===== src/rtl/alu_arbiter_if.sv =====
// Request, ALU and response signals between the two requesters, the shared ALU and the arbiter.
// The slave modport is the arbiter's view; the master modport is the surrounding EX stage, aux unit and ALU.
interface alu_arbiter_if;
  logic        r0_req;
  logic [3:0]  r0_op;
  logic [31:0] r0_a;
  logic [31:0] r0_b;
  logic        r0_gnt;
  logic        r0_stall;
  logic        r1_req;
  logic [3:0]  r1_op;
  logic [31:0] r1_a;
  logic [31:0] r1_b;
  logic        r1_gnt;
  logic [31:0] alu_a;
  logic [31:0] alu_b;
  logic [3:0]  alu_op;
  logic [31:0] alu_c;
  logic        alu_zero;
  logic        rsp_valid;
  logic        rsp_id;
  logic [31:0] rsp_c;
  logic        rsp_zero;

  modport slave (
    input  r0_req, r0_op, r0_a, r0_b,
    input  r1_req, r1_op, r1_a, r1_b,
    input  alu_c, alu_zero,
    output r0_gnt, r0_stall, r1_gnt,
    output alu_a, alu_b, alu_op,
    output rsp_valid, rsp_id, rsp_c, rsp_zero
  );

  modport master (
    output r0_req, r0_op, r0_a, r0_b,
    output r1_req, r1_op, r1_a, r1_b,
    output alu_c, alu_zero,
    input  r0_gnt, r0_stall, r1_gnt,
    input  alu_a, alu_b, alu_op,
    input  rsp_valid, rsp_id, rsp_c, rsp_zero
  );
endinterface


===== src/rtl/alu_arbiter.sv =====
// Two-port arbiter for the shared ALU: port 0 fixed priority, port 1 forced after STARVE_LIMIT denials.
// Grant is combinational (0 cycles); the tagged result is registered and appears 1 cycle after the grant.
module alu_arbiter #(
  parameter int unsigned STARVE_LIMIT = 4
) (
  input logic          clk,
  input logic          rst,
  alu_arbiter_if.slave bus
);

  localparam logic [3:0] LIMIT = 4'(STARVE_LIMIT);

  logic [3:0]  starve_cnt_q, starve_cnt_d;
  logic        rsp_valid_q, rsp_valid_d;
  logic        rsp_id_q, rsp_id_d;
  logic [31:0] rsp_c_q, rsp_c_d;
  logic        rsp_zero_q, rsp_zero_d;

  logic        r0_gnt;
  logic        r1_gnt;
  logic        force_r1;
  logic [3:0]  alu_op;
  logic [31:0] alu_a;
  logic [31:0] alu_b;

  always_comb begin
    r0_gnt   = 1'b0;
    r1_gnt   = 1'b0;
    force_r1 = (starve_cnt_q == LIMIT) && bus.r1_req;
    if (!rst) begin
      if (force_r1)        r1_gnt = 1'b1;
      else if (bus.r0_req) r0_gnt = 1'b1;
      else if (bus.r1_req) r1_gnt = 1'b1;
    end
  end

  always_comb begin
    alu_op = 4'b0000;
    alu_a  = 32'd0;
    alu_b  = 32'd0;
    if (r0_gnt) begin
      alu_op = bus.r0_op;
      alu_a  = bus.r0_a;
      alu_b  = bus.r0_b;
    end else if (r1_gnt) begin
      alu_op = bus.r1_op;
      alu_a  = bus.r1_a;
      alu_b  = bus.r1_b;
    end
  end

  // A withdrawn or granted port 1 request restarts the starvation count.
  always_comb begin
    starve_cnt_d = 4'd0;
    if (bus.r1_req && !r1_gnt)
      starve_cnt_d = (starve_cnt_q >= LIMIT) ? LIMIT : starve_cnt_q + 4'd1;
  end

  always_comb begin
    rsp_valid_d = r0_gnt | r1_gnt;
    rsp_id_d    = rsp_id_q;
    rsp_c_d     = rsp_c_q;
    rsp_zero_d  = rsp_zero_q;
    if (r0_gnt || r1_gnt) begin
      rsp_id_d   = r1_gnt;
      rsp_c_d    = bus.alu_c;
      rsp_zero_d = bus.alu_zero;
    end
  end

  always_ff @(posedge clk or posedge rst) begin
    if (rst) begin
      starve_cnt_q <= 4'd0;
      rsp_valid_q  <= 1'b0;
      rsp_id_q     <= 1'b0;
      rsp_c_q      <= 32'd0;
      rsp_zero_q   <= 1'b1;
    end else begin
      starve_cnt_q <= starve_cnt_d;
      rsp_valid_q  <= rsp_valid_d;
      rsp_id_q     <= rsp_id_d;
      rsp_c_q      <= rsp_c_d;
      rsp_zero_q   <= rsp_zero_d;
    end
  end

  assign bus.r0_gnt    = r0_gnt;
  assign bus.r1_gnt    = r1_gnt;
  assign bus.r0_stall  = bus.r0_req & ~r0_gnt;
  assign bus.alu_op    = alu_op;
  assign bus.alu_a     = alu_a;
  assign bus.alu_b     = alu_b;
  assign bus.rsp_valid = rsp_valid_q;
  assign bus.rsp_id    = rsp_id_q;
  assign bus.rsp_c     = rsp_c_q;
  assign bus.rsp_zero  = rsp_zero_q;

endmodule


===== src/flat_wrapper.sv =====
// flat-port wrapper written by rule: the top's interface ports become plain ports
module alu_arbiter_flat 
#(
  parameter int unsigned STARVE_LIMIT = 4
)
  (clk, rst, bus_r0_req, bus_r0_op, bus_r0_a, bus_r0_b, bus_r1_req, bus_r1_op, bus_r1_a, bus_r1_b, bus_alu_c, bus_alu_zero, bus_r0_gnt, bus_r0_stall, bus_r1_gnt, bus_alu_a, bus_alu_b, bus_alu_op, bus_rsp_valid, bus_rsp_id, bus_rsp_c, bus_rsp_zero);
  alu_arbiter_if bus_i ();
  input logic clk;
  input logic rst;
  input wire logic [$bits(bus_i.r0_req)-1:0] bus_r0_req;
  input wire logic [$bits(bus_i.r0_op)-1:0] bus_r0_op;
  input wire logic [$bits(bus_i.r0_a)-1:0] bus_r0_a;
  input wire logic [$bits(bus_i.r0_b)-1:0] bus_r0_b;
  input wire logic [$bits(bus_i.r1_req)-1:0] bus_r1_req;
  input wire logic [$bits(bus_i.r1_op)-1:0] bus_r1_op;
  input wire logic [$bits(bus_i.r1_a)-1:0] bus_r1_a;
  input wire logic [$bits(bus_i.r1_b)-1:0] bus_r1_b;
  input wire logic [$bits(bus_i.alu_c)-1:0] bus_alu_c;
  input wire logic [$bits(bus_i.alu_zero)-1:0] bus_alu_zero;
  output wire logic [$bits(bus_i.r0_gnt)-1:0] bus_r0_gnt;
  output wire logic [$bits(bus_i.r0_stall)-1:0] bus_r0_stall;
  output wire logic [$bits(bus_i.r1_gnt)-1:0] bus_r1_gnt;
  output wire logic [$bits(bus_i.alu_a)-1:0] bus_alu_a;
  output wire logic [$bits(bus_i.alu_b)-1:0] bus_alu_b;
  output wire logic [$bits(bus_i.alu_op)-1:0] bus_alu_op;
  output wire logic [$bits(bus_i.rsp_valid)-1:0] bus_rsp_valid;
  output wire logic [$bits(bus_i.rsp_id)-1:0] bus_rsp_id;
  output wire logic [$bits(bus_i.rsp_c)-1:0] bus_rsp_c;
  output wire logic [$bits(bus_i.rsp_zero)-1:0] bus_rsp_zero;
  assign bus_i.r0_req = bus_r0_req;
  assign bus_i.r0_op = bus_r0_op;
  assign bus_i.r0_a = bus_r0_a;
  assign bus_i.r0_b = bus_r0_b;
  assign bus_i.r1_req = bus_r1_req;
  assign bus_i.r1_op = bus_r1_op;
  assign bus_i.r1_a = bus_r1_a;
  assign bus_i.r1_b = bus_r1_b;
  assign bus_i.alu_c = bus_alu_c;
  assign bus_i.alu_zero = bus_alu_zero;
  assign bus_r0_gnt = bus_i.r0_gnt;
  assign bus_r0_stall = bus_i.r0_stall;
  assign bus_r1_gnt = bus_i.r1_gnt;
  assign bus_alu_a = bus_i.alu_a;
  assign bus_alu_b = bus_i.alu_b;
  assign bus_alu_op = bus_i.alu_op;
  assign bus_rsp_valid = bus_i.rsp_valid;
  assign bus_rsp_id = bus_i.rsp_id;
  assign bus_rsp_c = bus_i.rsp_c;
  assign bus_rsp_zero = bus_i.rsp_zero;
  alu_arbiter #(.STARVE_LIMIT(STARVE_LIMIT)) u_core (.clk(clk), .rst(rst), .bus(bus_i));
endmodule

===== config.mk =====
export PLATFORM = ihp-sg13g2
export DESIGN_NAME = alu_arbiter_flat
export DESIGN_NICKNAME = d
export VERILOG_FILES = /design/src/rtl/alu_arbiter_if.sv /design/src/rtl/alu_arbiter.sv /design/src/flat_wrapper.sv
export SDC_FILE = /design/constraint.sdc
export NUM_CORES = 1
export LEC_CHECK = 0
export BUFFER_PORTS_ARGS = -buffer_cell sg13g2_buf_4
export CAP_MARGIN = 20
export CORE_ASPECT_RATIO = 0.6
export CORE_MARGIN = 25
export CORE_UTILIZATION = 42
export DETAILED_ROUTE_END_ITERATION = 6
export GPL_ROUTABILITY_DRIVEN = 0
export PLACE_DENSITY = 0.95
export SETUP_SLACK_MARGIN = 0.02
export SLEW_MARGIN = 30
export SYNTH_ARGS = -nofsm -noshare
export SYNTH_HDL_FRONTEND = slang
export SYNTH_SLANG_ARGS = --single-unit

===== constraint.sdc =====
create_clock -name clk -period 2.19 [get_ports clk]
set_input_delay 0 -clock clk [delete_from_list [all_inputs] [get_ports clk]]
set_output_delay 0 -clock clk [all_outputs]
set_load 0.005 [all_outputs]

==> report_table.html, run 1 <==
<table>
<tr><th>Metric</th><th>Value</th></tr>
<tr><th colspan="2">STA</th></tr>
<tr><td>Crit path time final</td><td>1770 ps</td></tr>
<tr><td>Ratio of final minimum period to clock period</td><td>80.8%</td></tr>
<tr><td>Pins over their fanout limit</td><td>0</td></tr>
<tr><td>Normalized max-slew margin</td><td>80.2%</td></tr>
<tr><td>Transition at the pin with the smallest max-transition slack</td><td>496 ps</td></tr>
<tr><td>Pins Over Slew Limit</td><td>0</td></tr>
<tr><td>Fin Clk Skew</td><td>5.44 ps</td></tr>
<tr><td>Hold violation count in the final report</td><td>0</td></tr>
<tr><td>Setup tns final</td><td>0 ps</td></tr>
<tr><td>Max Clock Freq</td><td>565 MHz</td></tr>
<tr><td>Final setup violation count</td><td>0</td></tr>
<tr><td>Unrepaired setup endpoints after global routing</td><td>no</td></tr>
<tr><td>Hold Slack</td><td>49.1 ps</td></tr>
<tr><td>Final Worst Setup Slack</td><td>421 ps</td></tr>
<tr><th colspan="2">Clock tree</th></tr>
<tr><td>Total CTS buffers</td><td>9</td></tr>
<tr><td>Count of hold-fix buffers inserted at cts</td><td>33</td></tr>
<tr><td>Clock tree from TritonCTS</td><td>built</td></tr>
<tr><td>Resize count post-CTS</td><td>0</td></tr>
<tr><td>Clock transition at the registers of the reported paths</td><td>40 ps</td></tr>
<tr><td>Post-CTS Repair Setup Buffers</td><td>0</td></tr>
<tr><td>CTS HTree Levels</td><td>3</td></tr>
<tr><td>Number of clock sinks</td><td>38</td></tr>
<tr><td>Clock network latency to the later pin of the worst-skew pair</td><td>220 ps</td></tr>
<tr><td>Clock Tree Root</td><td>sg13g2_buf_4</td></tr>
<tr><td>Longest Clk Path Bufs</td><td>2</td></tr>
<tr><th colspan="2">Worst hold path</th></tr>
<tr><td>Path type of the worst min-delay path</td><td>in -&gt; reg</td></tr>
<tr><td>Min-delay src</td><td>bus_r0_req</td></tr>
<tr><td>Hold endpoint</td><td>u_core.starve_cnt_q[0]$_DFF_PP0_</td></tr>
<tr><td>Number of stages on the worst hold path</td><td>3</td></tr>
<tr><th colspan="2">Critical path</th></tr>
<tr><td>Worst stage delay on the critical path</td><td>370 ps</td></tr>
<tr><td>Critical path capture point type</td><td>primary output</td></tr>
<tr><td>Slowest CP cell</td><td>sg13g2_dlygate4sd3_1</td></tr>
<tr><td>Data arrival at the endpoint of the critical path</td><td>1770 ps</td></tr>
<tr><td>Reg-to-reg startpoint</td><td>u_core.starve_cnt_q[2]$_DFF_PP0_</td></tr>
<tr><td>Reg2Reg Depth</td><td>6</td></tr>
<tr><td>Critical path startpoint category</td><td>input pin</td></tr>
<tr><td>Slack of the worst reg-to-reg path</td><td>840 ps</td></tr>
<tr><td>Crit Path Class</td><td>in -&gt; out</td></tr>
<tr><td>CP Cell Sequence</td><td>dlygate4sd3_1 &gt; buf_4 &gt; and2_1 &gt; a21oi_1 &gt; buf_1 &gt; buf_2 &gt; buf_1 &gt; nand2_1 &gt; o21ai_1 &gt; buf_4</td></tr>
<tr><td>Required arrival time at the worst endpoint</td><td>2190 ps</td></tr>
<tr><td>Critical path origin</td><td>bus_r1_req</td></tr>
<tr><td>CP Max Fanout</td><td>8</td></tr>
<tr><td>FF-to-FF End</td><td>u_core.bus.rsp_id$_DFFE_PP0P_</td></tr>
<tr><th colspan="2">Status</th></tr>
<tr><td>Run status</td><td>finished, final reports clean</td></tr>
<tr><th colspan="2">Power</th></tr>
<tr><td>Int Pwr</td><td>0.00158 W</td></tr>
<tr><td>Power share of the combinational group</td><td>30.8%</td></tr>
<tr><td>Peak supply drop</td><td>3.57 mV</td></tr>
<tr><td>Reg power frac</td><td>53.2%</td></tr>
<tr><td>Total chip power</td><td>0.00200 W</td></tr>
<tr><td>Share of total power consumed by net switching</td><td>21.1%</td></tr>
<tr><td>Lkg Pwr</td><td>186 nW</td></tr>
<tr><td>Switching power</td><td>0.000423 W</td></tr>
<tr><td>Pwr dens</td><td>219 nW/um^2</td></tr>
<tr><td>Share of power burned in the clock network</td><td>16.0%</td></tr>
<tr><th colspan="2">Route</th></tr>
<tr><td>Detailed-routing iteration count for the pre-antenna-repair pass</td><td>4</td></tr>
<tr><td>Remaining design rule violation count</td><td>0</td></tr>
<tr><td>Routed length per instance</td><td>37.2 um</td></tr>
<tr><td>Via count</td><td>3673</td></tr>
<tr><td>Post-Route WL</td><td>24500 um</td></tr>
<tr><td>Post-DRT Antenna Nets</td><td>0</td></tr>
<tr><td>First-iteration detailed-routing DRC count</td><td>369</td></tr>
<tr><td>DR vias/cell</td><td>5.59</td></tr>
<tr><th colspan="2">Finish</th></tr>
<tr><td>Layout overhead on the synthesized area</td><td>102%</td></tr>
<tr><td>Share of final-layout standard cells stronger than drive strength 1</td><td>44.3%</td></tr>
<tr><td>Post-route standard cell area excluding fillers</td><td>9120 sq um</td></tr>
<tr><td>Number of inserted diodes</td><td>0</td></tr>
<tr><td>Total Nets Final</td><td>830</td></tr>
<tr><td>Fill cell instance count of the final layout</td><td>265</td></tr>
<tr><th colspan="2">Placement</th></tr>
<tr><td>Count of port buffers added during placement</td><td>278</td></tr>
<tr><td>Area after DPL</td><td>8420 sq um</td></tr>
<tr><td>Post-detail-place hpwl</td><td>20000 um</td></tr>
<tr><td>Post-placement worst setup slack</td><td>739 ps</td></tr>
<tr><th colspan="2">Logic synthesis</th></tr>
<tr><td>Number of flip-flops and latches in the synthesized netlist</td><td>38</td></tr>
<tr><td>Mean cell area of the mapped netlist</td><td>14.1 sq um</td></tr>
<tr><td>Number of different library cells in the post-synthesis netlist</td><td>17</td></tr>
<tr><td>Part of the Yosys area used for sequential elements</td><td>41.3%</td></tr>
<tr><td>Cell area after technology mapping</td><td>4510 sq um</td></tr>
<tr><td>Yosys synthesis warning count</td><td>1</td></tr>
<tr><td>Synthesized instance count</td><td>320</td></tr>
<tr><td>Net count of the mapped netlist</td><td>493</td></tr>
<tr><th colspan="2">GRT</th></tr>
<tr><td>Pin count of the biggest net entering global routing</td><td>9</td></tr>
<tr><td>Congestion Overflow GR</td><td>0</td></tr>
<tr><td>Global router's overall resource usage</td><td>13.3%</td></tr>
<tr><td>Via count of the first global-routing pass</td><td>3643</td></tr>
<tr><td>Wire length of the first global-routing pass</td><td>33800 um</td></tr>
<tr><td>Initial antenna violation count</td><td>0</td></tr>
<tr><th colspan="2">Floorplanning</th></tr>
<tr><td>Standard-cell rows</td><td>20</td></tr>
<tr><td>Standard cell core area</td><td>10100 sq um</td></tr>
<tr><td>Die width</td><td>184 um</td></tr>
<tr><td>Top-Level Pins</td><td>279</td></tr>
<tr><td>Die Footprint</td><td>23900 sq um</td></tr>
<tr><td>Well-Tap Cells</td><td>0</td></tr>
<tr><td>Die Span Y</td><td>130 um</td></tr>
<tr><td>Initial core utilization</td><td>44.8%</td></tr>
<tr><th colspan="2">Run</th></tr>
<tr><td>Max Cap Violations</td><td>0</td></tr>
</table>
==> cell usage after synthesis, drive strengths merged <==
cell type	instances	area share, %
inv	75	9.1
o21ai	72	14
nand2	69	11
dfrbpq	38	41
mux2	32	13
buf	20	8.2
nor2	6	1.0
a21oi	3	0.60
nand2b	2	0.40
and2	1	0.20
nor3	1	0.36
xnor2	1	0.32
==> worst max-delay path, delay by kind of cell <==
kind	cells	cell delay, ps
buffers and inverters	6	1180
AND/OR/NAND/NOR	2	220
AO/OA/AOI/OAI	2	370
==> sequential cells by signal, indices dropped and copies added (netlist names) <==
register / count
u_core.bus.rsp_valid: 1
u_core.bus.rsp_c: 32
u_core.bus.rsp_zero: 1
u_core.bus.rsp_id: 1
u_core.starve_cnt_q: 3
==> how the worst max path moves through the flow <==
stage                                            to  slack [ps]  cells past startpoint
finish                                bus_alu_b[23]         420                     10
global route                          bus_alu_b[23]         290                      8
CTS                                   bus_alu_b[23]         490                      8
detailed placement                    bus_alu_b[23]         740                      8
global placement                       bus_alu_b[7]         930                      8
floorplan           u_core.bus.rsp_c[0]$_DFFE_PP0P_        1020                      5
==> cells by family (layout without fill, tap and decap cells) <==
| group | after synthesis | in the layout | share of synthesized area [%] |
|---|---|---|---|
| flip-flops | 38 | 38 | 41.3 |
| buffers and inverters | 95 | 432 | 17.3 |
| AND/OR/NAND/NOR | 79 | 79 | 13.1 |
| AO/OA/AOI/OAI | 75 | 75 | 15.1 |
| multiplexers | 32 | 32 | 12.9 |
| XOR/XNOR | 1 | 1 | 0.322 |
==> per-stage QoR <==
| stage | cells | util [%] |
|---|---|---|
| 2_1_floorplan | 320 | - |
| 4_1_cts | 656 | 90.6 |
| 3_5_place_dp | 612 | 83.8 |
| 3_3_place_gp | 612 | 83.8 |
| 5_1_grt | 657 | 90.7 |
| 6_report | 657 | 90.7 |
==> power by group through the flow <==
stage	logic [W]	clock network (W)	registers [W]
finish	0.000616	0.000320	0.00106
global route	0.000653	0.000349	0.00107
CTS	0.000603	0.000310	0.00106
detailed placement	0.000562	0	0.00107
global placement	0.000546	0	0.00106
floorplan	0.000162	0	0.00106
==> per-layer routing <==
layer / wire length (um) / part of all wire, % / global-route usage (%)
Metal5: 14 / 0.057 / 0
Metal2: 13900 / 57 / 37.0
Metal3: 9010 / 37 / 17.3
Metal4: 1500 / 6.1 / 1.30
==> placed cells by master (no fill, tap or decap) <==
cell type             instances
sg13g2_nand2b_1               2
sg13g2_inv_2                  1
sg13g2_dlygate4sd3_1         34
sg13g2_a21oi_1                3
sg13g2_mux2_1                32
sg13g2_buf_4                287
sg13g2_dfrbpq_1              38
sg13g2_buf_1                 33
sg13g2_and2_1                 1
sg13g2_nand2_1               69
sg13g2_o21ai_1               72
sg13g2_nor2_2                 1
sg13g2_nor2_1                 5
sg13g2_inv_1                 76
sg13g2_xnor2_1                1
sg13g2_buf_2                  1
sg13g2_nor3_2                 1
==> layout make-up <==
type | instances | area [sq um] | share of cell area, %
inverter | 75 | 410 | 4.50
clock buffer | 9 | 131 | 1.43
multi-input combinational | 187 | 1870 | 20.5
timing repair buffer | 346 | 4840 | 53.1
sequential | 38 | 1860 | 20.4
clock inverter | 2 | 10.9 | 0.119
(Power assumes the default switching activity.)
==> run 2, diff against run 1 <==
--- a/config.mk
+++ b/config.mk
@@ -9,10 +9,10 @@
 export CAP_MARGIN = 20
 export CORE_ASPECT_RATIO = 0.6
 export CORE_MARGIN = 25
-export CORE_UTILIZATION = 42
+export CORE_UTILIZATION = 35
 export DETAILED_ROUTE_END_ITERATION = 6
 export GPL_ROUTABILITY_DRIVEN = 0
-export PLACE_DENSITY = 0.95
+export PLACE_DENSITY = 0.88
 export SETUP_SLACK_MARGIN = 0.02
 export SLEW_MARGIN = 30
 export SYNTH_ARGS = -nofsm -noshare
==> constraint.sdc (replaced) <==
create_clock -name clk -period 1.4 [get_ports clk]
set_input_delay 0 -clock clk [delete_from_list [all_inputs] [get_ports clk]]
set_output_delay 0 -clock clk [all_outputs]
set_load 0.005 [all_outputs]
==> report_table.html, run 2 (synthesized netlist as in run 1, its figures left out) <==
<table>
<tr><th>Metric</th><th>Value</th></tr>
<tr><th colspan="2">Status</th></tr>
<tr><td>Run status</td><td>finished, final reports clean</td></tr>
<tr><th colspan="2">Worst hold path</th></tr>
<tr><td>Path type of the worst min-delay path</td><td>in -&gt; reg</td></tr>
<tr><td>Number of stages on the worst hold path</td><td>2 (-1)</td></tr>
<tr><td>Hold endpoint</td><td>u_core.bus.rsp_c[29]$_DFFE_PP0P_</td></tr>
<tr><td>Min-delay src</td><td>bus_alu_c[29]</td></tr>
<tr><th colspan="2">Floorplanning</th></tr>
<tr><td>Die Footprint</td><td>27100 sq um (+13%)</td></tr>
<tr><td>Top-Level Pins</td><td>279 (unchanged)</td></tr>
<tr><td>Standard-cell rows</td><td>22 (+10%)</td></tr>
<tr><td>Well-Tap Cells</td><td>0 (unchanged)</td></tr>
<tr><td>Die width</td><td>197 um (+6.9%)</td></tr>
<tr><td>Standard cell core area</td><td>12100 sq um (+21%)</td></tr>
<tr><td>Initial core utilization</td><td>37.1% (-7.7 points)</td></tr>
<tr><td>Die Span Y</td><td>138 um (+5.9%)</td></tr>
<tr><th colspan="2">Clock tree</th></tr>
<tr><td>Clock transition at the registers of the reported paths</td><td>30 ps (about the same)</td></tr>
<tr><td>CTS HTree Levels</td><td>3 (unchanged)</td></tr>
<tr><td>Number of clock sinks</td><td>38 (unchanged)</td></tr>
<tr><td>Clock tree from TritonCTS</td><td>built</td></tr>
<tr><td>Clock Tree Root</td><td>sg13g2_buf_8</td></tr>
<tr><td>Total CTS buffers</td><td>9 (unchanged)</td></tr>
<tr><td>Longest Clk Path Bufs</td><td>2 (unchanged)</td></tr>
<tr><td>Clock network latency to the later pin of the worst-skew pair</td><td>160 ps (-60 ps)</td></tr>
<tr><th colspan="2">STA</th></tr>
<tr><td>Pins over their fanout limit</td><td>0 (unchanged)</td></tr>
<tr><td>Pins Over Slew Limit</td><td>0 (unchanged)</td></tr>
<tr><td>Hold violation count in the final report</td><td>0 (unchanged)</td></tr>
<tr><td>Ratio of final minimum period to clock period</td><td>88.1%</td></tr>
<tr><td>Final setup violation count</td><td>0 (unchanged)</td></tr>
<tr><td>Transition at the pin with the smallest max-transition slack</td><td>356 ps (-140 ps)</td></tr>
<tr><td>Unrepaired setup endpoints after global routing</td><td>no</td></tr>
<tr><td>Normalized max-slew margin</td><td>85.8% (+5.6 points)</td></tr>
<tr><td>Fin Clk Skew</td><td>1.04 ps (-4.40 ps)</td></tr>
<tr><td>Crit path time final</td><td>1230 ps</td></tr>
<tr><td>Setup tns final</td><td>0 ps (unchanged)</td></tr>
<tr><td>Max Clock Freq</td><td>811 MHz</td></tr>
<tr><th colspan="2">Route</th></tr>
<tr><td>Metal2 Routed Length</td><td>11700 um (-16%)</td></tr>
<tr><td>First-iteration detailed-routing DRC count</td><td>208 (-44%)</td></tr>
<tr><td>Post-Route WL</td><td>20400 um (-17%)</td></tr>
<tr><td>Remaining design rule violation count</td><td>0 (unchanged)</td></tr>
<tr><td>Via count</td><td>3166 (-14%)</td></tr>
<tr><td>DR vias/cell</td><td>5.04 (-9.8%)</td></tr>
<tr><td>Metal4 Routed Length</td><td>412 um (-73%)</td></tr>
<tr><td>Post-DRT Antenna Nets</td><td>0 (unchanged)</td></tr>
<tr><td>Routed Metal3 length</td><td>8280 um (-8.1%)</td></tr>
<tr><td>Routed length per instance</td><td>32.5 um (-13%)</td></tr>
<tr><td>Detailed-routing iteration count for the pre-antenna-repair pass</td><td>4 (unchanged)</td></tr>
<tr><th colspan="2">Critical path</th></tr>
<tr><td>Top cell family by delay on the critical path</td><td>buffers and inverters</td></tr>
<tr><td>Slowest CP cell</td><td>sg13g2_dfrbpq_1</td></tr>
<tr><td>Reg-to-reg startpoint</td><td>u_core.starve_cnt_q[0]$_DFF_PP0_</td></tr>
<tr><td>Reg2Reg Depth</td><td>6 (unchanged)</td></tr>
<tr><td>CP Cell Sequence</td><td>and2_1 &gt; a21oi_2 &gt; buf_1 &gt; buf_1 &gt; nand2_1 &gt; o21ai_1 &gt; buf_4</td></tr>
<tr><td>CP Max Fanout</td><td>8 (unchanged)</td></tr>
<tr><td>Buf/Inv on CP</td><td>3 (-3)</td></tr>
<tr><td>Data arrival at the endpoint of the critical path</td><td>1230 ps (-540 ps)</td></tr>
<tr><td>Worst stage delay on the critical path</td><td>200 ps (-170 ps)</td></tr>
<tr><td>Most frequent cell on the critical path</td><td>sg13g2_buf_1</td></tr>
<tr><td>Critical path capture point type</td><td>primary output</td></tr>
<tr><td>Crit Path Class</td><td>reg -&gt; out</td></tr>
<tr><td>Critical path startpoint category</td><td>flip-flop</td></tr>
<tr><td>Slack of the worst reg-to-reg path</td><td>430 ps (-410 ps)</td></tr>
<tr><td>Required arrival time at the worst endpoint</td><td>1400 ps (-790 ps)</td></tr>
<tr><td>FF-to-FF End</td><td>u_core.bus.rsp_id$_DFFE_PP0P_</td></tr>
<tr><th colspan="2">Power</th></tr>
<tr><td>Peak supply drop</td><td>7.59 mV (+110%)</td></tr>
<tr><td>Pwr dens</td><td>376 nW/um^2 (+71%)</td></tr>
<tr><td>Lkg Pwr</td><td>312 nW (+68%)</td></tr>
<tr><th colspan="2">Finish</th></tr>
<tr><td>Final Instance Count excl. Fillers</td><td>628 (-4.4%)</td></tr>
<tr><td>Number of flip-flops under the largest register name</td><td>32 (unchanged)</td></tr>
<tr><td>Share of final-layout standard cells stronger than drive strength 1</td><td>48.4% (+4.1 points)</td></tr>
<tr><td>Number of inserted diodes</td><td>0 (unchanged)</td></tr>
<tr><td>Most common library cell in the layout ignoring fill and taps</td><td>sg13g2_buf_4</td></tr>
<tr><td>Layout overhead on the synthesized area</td><td>94.4%</td></tr>
<tr><td>Total Nets Final</td><td>801 (-3.5%)</td></tr>
<tr><td>Commonest non-fill, non-tap cells in the layout</td><td>sg13g2_buf_4 (280), sg13g2_inv_1 (76), sg13g2_o21ai_1 (72)</td></tr>
<tr><td>Fill cell instance count of the final layout</td><td>544 (+110%)</td></tr>
<tr><th colspan="2">GRT</th></tr>
<tr><td>Via count of the first global-routing pass</td><td>3280 (-10%)</td></tr>
<tr><td>Wire length of the first global-routing pass</td><td>28200 um (-17%)</td></tr>
<tr><td>Global router's overall resource usage</td><td>9.74% (-3.6 points)</td></tr>
<tr><td>Initial antenna violation count</td><td>0 (unchanged)</td></tr>
<tr><td>Pin count of the biggest net entering global routing</td><td>9 (unchanged)</td></tr>
<tr><td>Congestion Overflow GR</td><td>0 (unchanged)</td></tr>
<tr><th colspan="2">Placement</th></tr>
<tr><td>Post-detail-place hpwl</td><td>18700 um (-6.4%)</td></tr>
<tr><td>Post-Place Cells</td><td>614 (+0.33%)</td></tr>
<tr><td>Count of port buffers added during placement</td><td>278 (unchanged)</td></tr>
<tr><th colspan="2">Run</th></tr>
<tr><td>Max Cap Violations</td><td>0 (unchanged)</td></tr>
</table>
[run 2: cell types whose count changed in the layout (fill, tap and decap cells not counted), sizes merged]
cell,before,now
buf,321,325
dlygate4sd3,34,1
[run 2: power breakdown]
group / switching (W) / internal, W
logic: 0.000297 / 0.000585
registers: 0.0000515 / 0.00161
clock network: 0.000278 / 0.000475
[run 2: per-stage QoR]
stage | utilization [%] | hold WS (ps) | total power [W] | setup slack (ps) | area (sq um)
detailed placement | 70.0 | 167 | 0.00255 | 220 | 8490
global placement | 70.0 | 166 | 0.00252 | 307 | 8490
CTS | 71.9 | 15.3 | 0.00332 | 40.6 | 8730
finish | 72.2 | 24.8 | 0.00330 | 167 | 8760
global route | 72.2 | 8.34 | 0.00343 | 67.7 | 8760
floorplan | - | 67.2 | 0.00191 | 232 | 4510
[run 2: timing repair]
action / 4_1_cts / 5_1_grt
hold buffers: 1 / 0
endpoints found under the hold margin: 1 / 0
gates resized for setup: 0 / 2
endpoints found under the setup margin: 0 / 48
setup buffers: 0 / 2
[run 2: layer usage]
layer,vias to the layer above,track usage (%),part of all wire (%)
Metal1,1635,-,-
Metal5,-,0,0
Metal4,0,0,2.0
Metal3,74,14.4,41
Metal2,1457,25.9,57
[run 2: layout make-up]
cell class	count	area [sq um]	share of cell area (%)
Clock buffer	9	212	2.42
Clock inverter	2	10.9	0.124
Inverter	75	410	4.68
Multi-Input combinational cell	187	1880	21.4
Sequential cell	38	1860	21.2
Timing Repair Buffer	317	4390	50.1
[run 2: worst max path at each step]
stage / start / endpoint / cells after the start
global placement: u_core.starve_cnt_q[0]$_DFF_PP0_ / bus_alu_a[5] / 7
detailed placement: u_core.starve_cnt_q[1]$_DFF_PP0_ / bus_alu_a[5] / 7
floorplan: rst / u_core.bus.rsp_c[0]$_DFFE_PP0P_ / 5
global route: u_core.starve_cnt_q[2]$_DFF_PP0_ / bus_alu_a[13] / 7
finish: u_core.starve_cnt_q[2]$_DFF_PP0_ / bus_alu_a[11] / 7
CTS: u_core.starve_cnt_q[2]$_DFF_PP0_ / bus_alu_a[11] / 7
==> run 3, diff against run 2 <==
--- a/config.mk
+++ b/config.mk
@@ -5,14 +5,16 @@
 export SDC_FILE = /design/constraint.sdc
 export NUM_CORES = 1
 export LEC_CHECK = 0
+export ABC_AREA = 1
 export BUFFER_PORTS_ARGS = -buffer_cell sg13g2_buf_4
 export CAP_MARGIN = 20
 export CORE_ASPECT_RATIO = 0.6
 export CORE_MARGIN = 25
-export CORE_UTILIZATION = 35
+export CORE_UTILIZATION = 37
+export CTS_CLUSTER_DIAMETER = 150
 export DETAILED_ROUTE_END_ITERATION = 6
 export GPL_ROUTABILITY_DRIVEN = 0
-export PLACE_DENSITY = 0.88
+export PLACE_DENSITY = 0.9
 export SETUP_SLACK_MARGIN = 0.02
 export SLEW_MARGIN = 30
 export SYNTH_ARGS = -nofsm -noshare
==> report_table.html, run 3 <==
<table>
<tr><th>Metric</th><th>Value</th></tr>
<tr><th colspan="2">Status</th></tr>
<tr><td>Run status</td><td>finished, final reports clean</td></tr>
<tr><th colspan="2">GRT</th></tr>
<tr><td>Congestion Overflow GR</td><td>0 (unchanged)</td></tr>
<tr><td>Initial antenna violation count</td><td>0 (unchanged)</td></tr>
<tr><td>Metal4 GRT Util</td><td>0% (unchanged)</td></tr>
<tr><td>Busiest metal layer after global routing</td><td>Metal2</td></tr>
<tr><td>Metal3 demand-to-capacity share in global routing</td><td>15.1% (+0.70 points)</td></tr>
<tr><td>Wire length of the first global-routing pass</td><td>31800 um (+13%)</td></tr>
<tr><td>Metal2 Use GR</td><td>28.8% (+2.9 points)</td></tr>
<tr><td>Global router's overall resource usage</td><td>10.6% (+0.85 points)</td></tr>
<tr><td>Via count of the first global-routing pass</td><td>3815 (+16%)</td></tr>
<tr><td>Pin count of the biggest net entering global routing</td><td>9 (unchanged)</td></tr>
<tr><th colspan="2">Route</th></tr>
<tr><td>Detailed-routing iteration count for the pre-antenna-repair pass</td><td>4 (unchanged)</td></tr>
<tr><td>First-iteration detailed-routing DRC count</td><td>306 (+47%)</td></tr>
<tr><td>Routed length per instance</td><td>30.9 um (-4.8%)</td></tr>
<tr><td>DR vias/cell</td><td>5.09 (+1.0%)</td></tr>
<tr><td>Post-DRT Antenna Nets</td><td>0 (unchanged)</td></tr>
<tr><td>Post-Route WL</td><td>22800 um (+12%)</td></tr>
<tr><td>Via count</td><td>3748 (+18%)</td></tr>
<tr><td>Remaining design rule violation count</td><td>0 (unchanged)</td></tr>
<tr><th colspan="2">Finish</th></tr>
<tr><td>Total Nets Final</td><td>909 (+13%)</td></tr>
<tr><td>Number of inserted diodes</td><td>0 (unchanged)</td></tr>
<tr><td>Number of flip-flops under the largest register name</td><td>32 (unchanged)</td></tr>
<tr><td>Fill cell instance count of the final layout</td><td>580 (+6.6%)</td></tr>
<tr><td>Share of final-layout standard cells stronger than drive strength 1</td><td>48.8% (+0.37 points)</td></tr>
<tr><td>Most common library cell in the layout ignoring fill and taps</td><td>sg13g2_buf_4</td></tr>
<tr><td>Layout overhead on the synthesized area</td><td>96.4%</td></tr>
<tr><td>Commonest non-fill, non-tap cells in the layout</td><td>sg13g2_buf_4 (280), sg13g2_inv_1 (78), sg13g2_nand2_1 (78)</td></tr>
<tr><th colspan="2">STA</th></tr>
<tr><td>Fin Clk Skew</td><td>2.80 ps (+1.76 ps)</td></tr>
<tr><td>Hold violation count in the final report</td><td>0 (unchanged)</td></tr>
<tr><td>Unrepaired setup endpoints after global routing</td><td>no</td></tr>
<tr><td>Normalized max-slew margin</td><td>91.2% (+5.4 points)</td></tr>
<tr><td>Pins Over Slew Limit</td><td>0 (unchanged)</td></tr>
<tr><td>Final setup violation count</td><td>0 (unchanged)</td></tr>
<tr><td>Pins over their fanout limit</td><td>0 (unchanged)</td></tr>
<tr><td>Hold Slack</td><td>16.0 ps (-8.74 ps)</td></tr>
<tr><td>Max Clock Freq</td><td>797 MHz (-1.7%)</td></tr>
<tr><td>Ratio of final minimum period to clock period</td><td>89.7% (+1.6 points)</td></tr>
<tr><td>Setup tns final</td><td>0 ps (unchanged)</td></tr>
<tr><td>Crit path time final</td><td>1260 ps (+21.9 ps)</td></tr>
<tr><td>Transition at the pin with the smallest max-transition slack</td><td>220 ps (-136 ps)</td></tr>
<tr><th colspan="2">Logic synthesis</th></tr>
<tr><td>Cell types with the largest area share after synthesis</td><td>sg13g2_dfrbpq_1 (38%), sg13g2_nand2_2 (14%), sg13g2_o21ai_1 (13%), sg13g2_nand2_1 (11%), sg13g2_inv_1 (8.4%)</td></tr>
<tr><td>Commonest cells in the synthesized netlist</td><td>sg13g2_nand2_1 (78), sg13g2_inv_1 (76), sg13g2_o21ai_1 (69)</td></tr>
<tr><td>Number of flip-flops and latches in the synthesized netlist</td><td>38 (unchanged)</td></tr>
<tr><td>Part of the Yosys area used for sequential elements</td><td>37.7% (-3.6 points)</td></tr>
<tr><td>Number of different library cells in the post-synthesis netlist</td><td>14 (-3)</td></tr>
<tr><td>Library cell occupying the most area in the post-synthesis netlist</td><td>sg13g2_dfrbpq_1</td></tr>
<tr><td>Synthesized instance count</td><td>392 (+23%)</td></tr>
<tr><td>Yosys synthesis warning count</td><td>1 (unchanged)</td></tr>
<tr><td>Net count of the mapped netlist</td><td>565 (+15%)</td></tr>
<tr><td>Portion of synthesized cell area occupied by the leading cell type</td><td>37.7% (-3.6 points)</td></tr>
<tr><td>Most frequently used flop master after synthesis</td><td>sg13g2_dfrbpq_1</td></tr>
<tr><td>Cell area after technology mapping</td><td>4940 sq um (+9.6%)</td></tr>
<tr><td>Mean cell area of the mapped netlist</td><td>12.6 sq um (-11%)</td></tr>
<tr><td>Most common cell in the synthesized netlist</td><td>sg13g2_nand2_1</td></tr>
<tr><th colspan="2">Worst hold path</th></tr>
<tr><td>Hold endpoint</td><td>u_core.bus.rsp_c[7]$_DFFE_PP0P_</td></tr>
<tr><td>Path type of the worst min-delay path</td><td>in -&gt; reg</td></tr>
<tr><td>Min-delay src</td><td>bus_alu_c[7]</td></tr>
<tr><td>Number of stages on the worst hold path</td><td>3 (+1)</td></tr>
<tr><th colspan="2">Clock tree</th></tr>
<tr><td>Clock transition at the registers of the reported paths</td><td>30 ps (about the same)</td></tr>
<tr><td>Longest Clk Path Bufs</td><td>2 (unchanged)</td></tr>
<tr><td>Number of clock sinks</td><td>38 (unchanged)</td></tr>
<tr><td>Resize count post-CTS</td><td>0 (unchanged)</td></tr>
<tr><td>Clock Tree Root</td><td>sg13g2_buf_8</td></tr>
<tr><td>Clock network latency to the later pin of the worst-skew pair</td><td>170 ps (about the same)</td></tr>
<tr><td>Clock tree from TritonCTS</td><td>built</td></tr>
<tr><td>Total CTS buffers</td><td>9 (unchanged)</td></tr>
<tr><td>CTS HTree Levels</td><td>3 (unchanged)</td></tr>
<tr><th colspan="2">Critical path</th></tr>
<tr><td>CP Max Fanout</td><td>8 (unchanged)</td></tr>
<tr><td>Top cell family by delay on the critical path</td><td>buffers and inverters</td></tr>
<tr><td>Critical path capture point type</td><td>primary output</td></tr>
<tr><td>Worst stage delay on the critical path</td><td>200 ps (about the same)</td></tr>
<tr><td>Critical path startpoint category</td><td>flip-flop</td></tr>
<tr><td>Required arrival time at the worst endpoint</td><td>1400 ps (about the same)</td></tr>
<tr><td>Crit Path Class</td><td>reg -&gt; out</td></tr>
<tr><td>Reg2Reg Depth</td><td>10 (+4)</td></tr>
<tr><td>Slack of the worst reg-to-reg path</td><td>270 ps (-160 ps)</td></tr>
<tr><td>CP Cell Sequence</td><td>nand2_2 &gt; inv_1 &gt; nand2_2 &gt; nand2_2 &gt; nand2_2 &gt; buf_2 &gt; buf_1 &gt; o21ai_1 &gt; buf_4</td></tr>
<tr><td>FF-to-FF End</td><td>u_core.bus.rsp_c[10]$_DFFE_PP0P_</td></tr>
<tr><td>Reg-to-reg startpoint</td><td>u_core.starve_cnt_q[2]$_DFF_PP0_</td></tr>
<tr><td>Slowest CP cell</td><td>sg13g2_dfrbpq_1</td></tr>
<tr><td>Most frequent cell on the critical path</td><td>sg13g2_nand2_2</td></tr>
<tr><td>Data arrival at the endpoint of the critical path</td><td>1260 ps (+30 ps)</td></tr>
<tr><td>Buf/Inv on CP</td><td>4 (+1)</td></tr>
<tr><th colspan="2">Placement</th></tr>
<tr><td>Post-detail-place hpwl</td><td>20300 um (+8.3%)</td></tr>
<tr><td>Count of port buffers added during placement</td><td>278 (unchanged)</td></tr>
<tr><th colspan="2">Power</th></tr>
<tr><td>Pwr dens</td><td>362 nW/um^2 (-3.9%)</td></tr>
<tr><td>Share of power burned in the clock network</td><td>21.8% (-1.1 points)</td></tr>
<tr><td>Reg power frac</td><td>48.8% (-1.6 points)</td></tr>
<tr><td>Lkg Pwr</td><td>313 nW (+0.17%)</td></tr>
<tr><td>Switching power</td><td>0.000740 W (+18%)</td></tr>
<tr><td>Int Pwr</td><td>0.00277 W (+3.7%)</td></tr>
<tr><td>Total chip power</td><td>0.00351 W (+6.5%)</td></tr>
<tr><td>Share of total power consumed by net switching</td><td>21.1% (+2.1 points)</td></tr>
<tr><td>Power share of the combinational group</td><td>29.4% (+2.6 points)</td></tr>
<tr><td>Peak supply drop</td><td>5.34 mV (-30%)</td></tr>
<tr><th colspan="2">Floorplanning</th></tr>
<tr><td>Top-Level Pins</td><td>279 (unchanged)</td></tr>
<tr><td>Standard cell core area</td><td>12900 sq um (+6.3%)</td></tr>
<tr><td>Die width</td><td>199 um (+1.4%)</td></tr>
<tr><td>Standard-cell rows</td><td>23 (+4.5%)</td></tr>
<tr><td>Die Span Y</td><td>140 um (+1.2%)</td></tr>
<tr><td>Die Footprint</td><td>27800 sq um (+2.5%)</td></tr>
<tr><td>Well-Tap Cells</td><td>0 (unchanged)</td></tr>
<tr><td>Initial core utilization</td><td>38.3% (+1.2 points)</td></tr>
<tr><th colspan="2">Run</th></tr>
<tr><td>Max Cap Violations</td><td>0 (unchanged)</td></tr>
</table>
-- run 3: cell count changes in the layout (fill, tap and decap cells not counted), sizes merged, moves of 3 or more --
| cell | previous run | this run |
|---|---|---|
| nand2 | 69 | 142 |
| buf | 325 | 338 |
| mux2 | 32 | 0 |
| o21ai | 72 | 69 |
| nand3 | 0 | 33 |
| dlygate4sd3 | 1 | 30 |
-- run 3: cell families after synthesis --
kind of cell / count (synthesis) / share of synthesized area [%]
and+or+nand+nor: 181 / 32.6
buffers and inverters: 103 / 16.8
DFF: 38 / 37.7
AOI/OAI and AO/OA: 70 / 12.9
-- run 3: worst max path at each step --
stage,from,to,slack [ps],cells past startpoint
after floorplan,rst,u_core.bus.rsp_c[17]$_DFFE_PP0P_,180,7
after global placement,u_core.starve_cnt_q[2]$_DFF_PP0_,u_core.bus.rsp_c[3]$_DFFE_PP0P_,350,10
after detailed placement,u_core.starve_cnt_q[2]$_DFF_PP0_,u_core.bus.rsp_c[10]$_DFFE_PP0P_,270,10
after CTS,u_core.starve_cnt_q[2]$_DFF_PP0_,bus_alu_b[19],130,9
after global routing,u_core.starve_cnt_q[2]$_DFF_PP0_,bus_alu_b[19],30,9
final,u_core.starve_cnt_q[2]$_DFF_PP0_,bus_alu_a[11],140,9
-- run 3: final cells by class --
class | count | area, sq um | area share, %
inverter | 77 | 425 | 4.38
timing repair buffer | 359 | 4950 | 51.0
multi-input combinational | 251 | 2250 | 23.2
clock inverter | 2 | 10.9 | 0.112
clock buffer | 9 | 212 | 2.19
sequential | 38 | 1860 | 19.2
-- run 3: worst min-delay path: stages --
cell and delay (ps):
sg13g2_buf_4 60, sg13g2_nand2_1 40, sg13g2_nand2_1 50
-- run 3: power by group through the flow --
stage	combinational (W)	sequential (W)	clock (W)
5_1_grt	0.00111	0.00172	0.000822
3_5_place_dp	0.000979	0.00172	0
3_3_place_gp	0.000947	0.00172	0
2_1_floorplan	0.000306	0.00170	0
4_1_cts	0.00104	0.00171	0.000774
6_report	0.00103	0.00171	0.000765
-- run 3: repair_timing --
item                       in CTS  in global routing
setup buffers                   0                  0
hold endpoints to repair       30                  0
hold buffers                   30                  0
setup endpoints to repair       0                  0
-- run 3: stage by stage --
stage	util, %	setup WS [ps]	cells	cell area (sq um)
global route	75.2	33.2	736	9700
finish	75.2	145	736	9700
floorplan	-	184	392	4940
detailed placement	69.7	272	695	8990
global placement	69.7	345	695	8990
CTS	75.2	133	736	9700
-- run 3: per-layer routing --
layer | part of all wire (%) | wire length [um]
Metal5 | 0 | 0
Metal4 | 1.8 | 417
Metal3 | 39 | 8950
Metal2 | 59 | 13400
